$ cat src/rtl/writeback_arbiter.sv
// writeback_arbiter: picks one completed result per cycle from p_num_pipes
// functional-unit pipes, holds it in a single output register and drives the
// regfile write port plus the commit notification to the in-order tracker.
// Optional feature macro: WB_ARB_ROUND_ROBIN_EN selects round-robin arbitration
// (default build uses fixed priority, lowest pipe index wins).
module writeback_arbiter #(
  parameter int unsigned p_num_pipes    = 2,
  parameter int unsigned p_addr_bits    = 5,
  parameter int unsigned p_data_bits    = 32,
  parameter int unsigned p_seq_num_bits = 5
) (
  input  logic                                        clk,
  input  logic                                        rst,
  input  logic [p_num_pipes-1:0]                      pipe_val,
  output logic [p_num_pipes-1:0]                      pipe_rdy,
  input  logic [p_num_pipes-1:0][p_addr_bits-1:0]     pipe_waddr,
  input  logic [p_num_pipes-1:0][p_data_bits-1:0]     pipe_wdata,
  input  logic [p_num_pipes-1:0]                      pipe_wen,
  input  logic [p_num_pipes-1:0][p_seq_num_bits-1:0]  pipe_seq_num,
  output logic [p_addr_bits-1:0]                      rf_waddr,
  output logic [p_data_bits-1:0]                      rf_wdata,
  output logic                                        rf_wen,
  output logic                                        commit_val,
  input  logic                                        commit_rdy,
  output logic [p_seq_num_bits-1:0]                   commit_seq_num
);

  localparam int unsigned ptr_bits = (p_num_pipes > 1) ? $clog2(p_num_pipes) : 1;

  logic                      out_val_q,   out_val_d;
  logic [p_addr_bits-1:0]    out_waddr_q, out_waddr_d;
  logic [p_data_bits-1:0]    out_wdata_q, out_wdata_d;
  logic                      out_wen_q,   out_wen_d;
  logic [p_seq_num_bits-1:0] out_seq_q,   out_seq_d;

  logic [p_num_pipes-1:0] grant;
  logic [ptr_bits-1:0]    grant_idx;
  logic                   any_val;
  logic                   fire;
  logic                   accept;
  logic                   xfer;
  int unsigned            arb_idx;

`ifdef WB_ARB_ROUND_ROBIN_EN
  logic [ptr_bits-1:0] ptr_q, ptr_d;
`endif

  // Arbitration: one-hot grant from pipe_val and pointer only, never commit_rdy
  always_comb begin
    grant     = '0;
    grant_idx = '0;
    any_val   = 1'b0;
    arb_idx   = 0;
    for (int unsigned k = 0; k < p_num_pipes; k++) begin
`ifdef WB_ARB_ROUND_ROBIN_EN
      arb_idx = (32'(ptr_q) + k) % p_num_pipes;
`else
      arb_idx = k;
`endif
      if (!any_val && pipe_val[ptr_bits'(arb_idx)]) begin
        any_val                     = 1'b1;
        grant[ptr_bits'(arb_idx)]   = 1'b1;
        grant_idx                   = ptr_bits'(arb_idx);
      end
    end
  end

  // Handshake and next-state for the output register (and pointer)
  always_comb begin
    fire        = out_val_q & commit_rdy;
    accept      = ~out_val_q | fire;
    xfer        = any_val & accept & ~rst;
    pipe_rdy    = rst ? '0 : (grant & {p_num_pipes{accept}});
    out_val_d   = out_val_q;
    out_waddr_d = out_waddr_q;
    out_wdata_d = out_wdata_q;
    out_wen_d   = out_wen_q;
    out_seq_d   = out_seq_q;
`ifdef WB_ARB_ROUND_ROBIN_EN
    ptr_d       = ptr_q;
`endif
    if (xfer) begin
      out_val_d   = 1'b1;
      out_waddr_d = pipe_waddr[grant_idx];
      out_wdata_d = pipe_wdata[grant_idx];
      out_wen_d   = pipe_wen[grant_idx];
      out_seq_d   = pipe_seq_num[grant_idx];
`ifdef WB_ARB_ROUND_ROBIN_EN
      ptr_d       = ptr_bits'((32'(grant_idx) + 32'd1) % p_num_pipes);
`endif
    end else if (fire) begin
      out_val_d = 1'b0;
    end
  end

  // Output register; reset discards any held result
  always_ff @(posedge clk or posedge rst) begin
    if (rst) begin
      out_val_q   <= 1'b0;
      out_waddr_q <= '0;
      out_wdata_q <= '0;
      out_wen_q   <= 1'b0;
      out_seq_q   <= '0;
    end else begin
      out_val_q   <= out_val_d;
      out_waddr_q <= out_waddr_d;
      out_wdata_q <= out_wdata_d;
      out_wen_q   <= out_wen_d;
      out_seq_q   <= out_seq_d;
    end
  end

`ifdef WB_ARB_ROUND_ROBIN_EN
  // Round-robin pointer: moves past the pipe that just transferred
  always_ff @(posedge clk or posedge rst) begin
    if (rst) begin
      ptr_q <= '0;
    end else begin
      ptr_q <= ptr_d;
    end
  end
`endif

  // Regfile write only on fire, so a stalled commit never writes twice; r0 is never written
  assign rf_wen         = fire & out_wen_q & (out_waddr_q != '0);
  assign rf_waddr       = out_waddr_q;
  assign rf_wdata       = out_wdata_q;
  assign commit_val     = out_val_q;
  assign commit_seq_num = out_seq_q;

endmodule
$ cat config.mk
export PLATFORM = ihp-sg13g2
export DESIGN_NAME = writeback_arbiter
export DESIGN_NICKNAME = d
export VERILOG_FILES = /design/src/rtl/writeback_arbiter.sv
export SDC_FILE = /design/constraint.sdc
export NUM_CORES = 1
export LEC_CHECK = 0
export BUFFER_PORTS_ARGS = -buffer_cell sg13g2_buf_4
export CAP_MARGIN = 20
export CORE_MARGIN = 25
export CORE_UTILIZATION = 35
export CTS_BUF_LIST = sg13g2_buf_4 sg13g2_buf_8
export CTS_CLUSTER_SIZE = 8
export DETAILED_ROUTE_END_ITERATION = 7
export SYNTH_ARGS = -nofsm -noshare
export SYNTH_HDL_FRONTEND = slang
export SYNTH_SLANG_ARGS = --single-unit
export TNS_END_PERCENT = 10
$ cat constraint.sdc
create_clock -name clk -period 1.6 [get_ports clk]
set_input_delay 0.08 -clock clk [delete_from_list [all_inputs] [get_ports clk]]
set_output_delay 0.08 -clock clk [all_outputs]
set_load 0.005 [all_outputs]
==> results.yml, run 1 <==
place:
  place_inst: 305
  pre_cts_slack_ps: 434.3
  dp_hpwl_microns: 9260
  routabilityCongestion: 0.5961
  placed_cell_area_sq_um: 6066
  portBuffers: 136
worst_setup_path:
  crit_path_top_delay_cell: "buf_1"
  worstPathMaxFanout: 8
  rr_endpoint: "rf_wdata[12]"
  critPathTopFamily: "buffers and inverters"
  cp_num_cells: 5
  rrSetupSlack_ps: 450
  cp-start-kind: "flip-flop"
  end_kind: "flip-flop"
  ff2ff_path_depth: 5
  max_stage_delay_ps: 260
  r2r_start: "commit_val"
  cp_data_required_time_ps: 1710
  worstSetupPathType: "flip-flop to flip-flop"
  worstSetupStartpoint: "commit_val"
  path_common_cell: "buf_1"
  path_cells: "nor2b_2, nor3_2, buf_1, buf_1, mux2_1"
  cp_data_arrival_time_ps: 1260
  crit_end: "rf_wdata[12]"
  cp_num_buf_inv: 2
cells_and_area:
  fin_util: 0.5368
  multiInputGateArea_sq_um: 1682
  fillers: 617
  finalInstanceArea_sq_um: 6218
  seq_area_sq_um: 2156
  diodes: 0
  num-nets-final: 407
  final_cells: 318
  drive_gt1_frac: 0.5000
  areaGrowthSynthToFinish_pct: 46.02
routing:
  drt-initial-drc-count: 34
  route.detailed.drc: 0
  avgRoutedWirePerCell_microns: 32.82
  wirelength_microns: 10440
  num_vias: 1659
  first_pass_iters: 2
  ant_nets: 0
  viasPerCell: 5.217
clock_network:
  cts_buffer_depth: 2
  clk_pin_slew_ps: 50
  cts_max_level: 3
  cts_buffers: 9
  clock-sinks: 44
  cts_tree: "built"
  insertion_delay_ps: 230
  cts_resized: 0
  cts_setup_buffers: 0
  clock-root-buffer: "buf_4"
  ctsHoldBuffers: 0
grt:
  overflow: 0
  first_global_vias: 1946
  grt_antenna_before_repair: 0
  grt_start_max_net_pins: 9
  gr-usage-all-layers: 0.05518
  grt_pass1_wl_microns: 14800
synthesis:
  synth_comb_area_leader: "multiplexers"
  synthMuxAreaShare: 0.3681
  synthCells: 153
  ys_seq_area_frac: 0.5062
  yosysUniqueCellTypes: 14
  synth-simple-area-share: 0.02471
  synth_xor_area_frac: 0
  syn_area_sq_um: 4258
  syn_nets: 244
  synth_compound_area_frac: 0.002130
  syn_area_per_cell_sq_um: 27.83
  yosysWarnings: 1
  synth-seq-cells: 44
floorplan:
  tapCellCount: 0
  die-width_microns: 160.3
  initial_utilization: 0.3676
  dieArea_sq_um: 25700
  die_h_microns: 160.3
  coreArea_sq_um: 11580
  pin_count: 137
  num_rows: 28
timing:
  fin_setup_tns_ps: 0
  slew_headroom: 0.9093
  drv_fanout: 0
  drv_slew: 0
  timing.fmax_mhz: 868.8
  hold_viol: 0
  rsz0062_at_grt: "false"
  fin_crit_sh: 0.7194
  timing.hold.ws_ps: 130.6
  layout_min_cycle_time_ps: 1151
  fin_ws_ps: 449.0
  finalClockSkew_ps: 3.675
  worst_pin_slew_ps: 227.4
  final-setup-viol-count: 0
power:
  total_power_mw: 2.979
  power_density_nw_per_um2: 479.1
  p_leak_nw: 393.6
  vdd_drop_max_uv: 3757
min_path:
  min_path_type: "input pin to asynchronous set/reset pin"
outcome:
  status: "finished, final reports clean"
run:
  maxCapViolations: 0
-- cell families (layout without fill, tap and decap cells) --
| logic type | Yosys count | in the layout |
|---|---|---|
| AO/OA/AOI/OAI | 1 | 1 |
| AND/OR/NAND/NOR | 10 | 10 |
| flip-flops | 44 | 44 |
| multiplexers | 86 | 86 |
| buffers and inverters | 12 | 177 |
-- state kept, by name, summed over array words and instances (netlist names) --
name and flops:
out_wen_q 1, rf_wdata 32, commit_val 1, commit_seq_num 5, rf_waddr 5
-- cell type report --
cell class / count / area share
multi-input combinational: 97 / 0.2705
timing repair buffer: 162 / 0.3566
clock inverter: 4 / 0.003502
sequential: 44 / 0.3467
clock buffer: 9 / 0.02101
inverter: 2 / 0.001751
-- layer usage --
metal | vias up | global-route usage | wire length (microns)
Metal1 | 914 | - | -
Metal2 | 743 | 0.1207 | 5123
Metal3 | 2 | 0.1015 | 5310
Metal4 | 0 | 0 | 3
Metal5 | - | 0 | 0
-- cell usage in the layout, fill, tap and decap left out, drive strengths merged --
cell type / n
nor3: 1
nor4: 1
nor2: 2
a21oi: 1
dfrbpq: 44
or2: 1
mux2: 86
nor2b: 2
buf: 171
inv: 6
and2: 2
nand3: 1
-- worst min-delay path by stage --
stage / endpoint / startpoint
global route: commit_val / commit_rdy
global placement: rf_wdata[24] / rf_wdata[24]
floorplan: pipe_rdy[0] / pipe_val[0]
CTS: commit_val / commit_rdy
finish: rf_wdata[25] / rst
detailed placement: rf_wdata[10] / rf_wdata[10]
-- cell usage after synthesis, drive strengths merged --
cell type	count	share of area
nor2	2	0.0034
nor4	1	0.0026
nand3	1	0.0021
or2	1	0.0026
buf	10	0.096
inv	2	0.0026
nor2b	2	0.0060
mux2	86	0.37
a21oi	1	0.0021
nor3	1	0.0038
and2	2	0.0043
dfrbpq	44	0.51
-- power by group --
| part | total [mW] | switching [mW] | internal (mW) |
|---|---|---|---|
| registers | 1.83 | 0.0839 | 1.75 |
| clock network | 0.445 | 0.231 | 0.214 |
| logic | 0.703 | 0.197 | 0.506 |
| total | 2.98 | 0.512 | 2.47 |
Power figures use the tool's default switching activity.
==> run 2, diff against run 1 <==
--- a/config.mk
+++ b/config.mk
@@ -12,6 +12,7 @@
 export CTS_BUF_LIST = sg13g2_buf_4 sg13g2_buf_8
 export CTS_CLUSTER_SIZE = 8
 export DETAILED_ROUTE_END_ITERATION = 7
+export PLACE_DENSITY = 0.66
 export SYNTH_ARGS = -nofsm -noshare
 export SYNTH_HDL_FRONTEND = slang
 export SYNTH_SLANG_ARGS = --single-unit
==> constraint.sdc (replaced) <==
create_clock -name clk -period 1 [get_ports clk]
set_input_delay 0.05 -clock clk [delete_from_list [all_inputs] [get_ports clk]]
set_output_delay 0.05 -clock clk [all_outputs]
set_load 0.005 [all_outputs]
==> run 2 against run 1 <==
  * Non-clock buffer count increased by 2
  * Combinational power increased by 68%
  * Hold slack got worse by 46 ps
  * Highest routed layer unchanged
  * Die area unchanged
  * Wire length increased by 1.9%
  * Flip-flop and latch count unchanged
  * Sequential power increased by 60%
==> results.yml, run 2 (synthesis results as in run 1) <==
timing:
  finalClockSkew_ps: 2.735
  worst_pin_slew_ps: 229.0
  slew_headroom: 0.9087
  timing.fmax_mhz: 1030
  fin_ws_ps: 28.85
  rsz0062_at_grt: "true"
  final-setup-viol-count: 0
  hold_viol: 0
  fin_crit_sh: 0.9712
  drv_fanout: 0
  drv_slew: 0
  timing.hold.ws_ps: 85.11
  layout_min_cycle_time_ps: 971.2
grt:
  overflow: 0
  first_global_vias: 1927
  grt_antenna_before_repair: 0
  grt_pass1_wl_microns: 14980
  grt_start_max_net_pins: 9
  gr-usage-all-layers: 0.05495
worst_setup_path:
  worstPathMaxFanout: 7
  worstSetupPathType: "flip-flop to flip-flop"
  cp_data_required_time_ps: 1110
  critPathTopFamily: "simple AND/OR/NAND/NOR gates"
  cp-start-kind: "flip-flop"
  cp_data_arrival_time_ps: 1080
  cp_num_buf_inv: 2
  end_kind: "flip-flop"
  max_stage_delay_ps: 190
  crit_path_top_delay_cell: "dfrbpq_2"
  path_cells: "nor2b_2, nor3_2, buf_8, buf_2, mux2_1"
min_path:
  min_path_type: "input pin to asynchronous set/reset pin"
routing:
  drt-initial-drc-count: 55
  avgRoutedWirePerCell_microns: 33.23
  wirelength_microns: 10630
  first_pass_iters: 4
  viasPerCell: 5.172
  num_vias: 1655
  route.detailed.drc: 0
  ant_nets: 0
outcome:
  status: "finished, final reports clean"
floorplan:
  dieArea_sq_um: 25700
  die_h_microns: 160.3
  tapCellCount: 0
  num_rows: 28
  coreArea_sq_um: 11580
  pin_count: 137
  initial_utilization: 0.3676
  die-width_microns: 160.3
clock_network:
  cts_buffer_depth: 2
  cts_buffers: 9
  clock-sinks: 44
  cts_max_level: 3
  insertion_delay_ps: 230
  clock-root-buffer: "buf_4"
  clk_pin_slew_ps: 40
  cts_tree: "built"
power:
  switching_share: 0.1726
  power_density_nw_per_um2: 757.2
  p_seq_frac: 0.608
  p_int_mw: 3.987
  clkPwrFrac: 0.148
  vdd_drop_max_uv: 18250
  p_sw_mw: 0.8318
  p_leak_nw: 389.7
  comb_power_share: 0.244
  total_power_mw: 4.820
cells_and_area:
  largest_reg_flops: 32
  layout_common_cells: "buf_4, mux2_1, dfrbpq_1"
  finalInstanceArea_sq_um: 6365
  areaGrowthSynthToFinish_pct: 49.47
  diodes: 0
  num-nets-final: 409
  fin_util: 0.5495
  final_common_cell: "buf_4"
  drive_gt1_frac: 0.5313
place:
  dp_hpwl_microns: 9327
  pre_cts_slack_ps: 8.505
  portBuffers: 136
  placed_cell_area_sq_um: 6131
  routabilityCongestion: 0.5948
run:
  maxCapViolations: 0
-- run 2: cell count changes in the layout (fill, tap and decap cells not counted) --
cell	previous run	this run
buf_1	20	13
buf_4	145	147
buf_8	3	10
dfrbpq_1	44	43
dfrbpq_2	0	1
inv_1	6	5
inv_2	0	1
-- run 2: routing by layer --
layer	routed length, microns	share of wire	global-route usage
Metal5	0	0	0
Metal4	28	0.0026	0
Metal3	5140	0.48	0.09695
Metal2	5464	0.51	0.1256
-- run 2: worst paths after layout --
path,start,endpoint,depth (start not counted),slack [ps]
setup / recovery,commit_val,rf_wdata[5],5,30
hold / removal,rst,rf_waddr[2],2,90
setup reg to reg,commit_val,rf_wdata[5],5,30
hold reg to reg,rf_wdata[7],rf_wdata[7],1,320
max in group asynchronous,rst,commit_seq_num[2],3,610
min in group clk,commit_rdy,commit_val,3,110
-- run 2: power by group through the flow --
stage	combinational [mW]	clock (mW)	sequential [mW]
final	1.18	0.714	2.93
after global routing	1.26	0.813	2.97
after CTS	1.18	0.738	2.94
after detailed placement	1.17	0	2.96
after global placement	1.16	0	2.96
after floorplan	0.493	0	2.93
-- run 2: metrics by stage --
stage               std cells  TNS [ps]
floorplan                 153         0
global placement          302         0
detailed placement        302         0
CTS                       315         0
global route              320    -51.06
finish                    320         0
-- run 2: layout make-up --
cell class	instances	area [sq um]
Sequential cell	44	2157
Clock inverter	4	21.77
Inverter	2	12.70
Clock buffer	9	130.6
Fill cell	612	5218
Timing Repair Buffer	164	2361
Multi-Input combinational cell	97	1682
-- run 2: timing repair --
action	CTS	global route
pin swaps	0	1
hold buffers	0	0
gates resized for setup	1	8
endpoints found under the setup margin	1	36
setup buffers	0	5
gates cloned	0	0
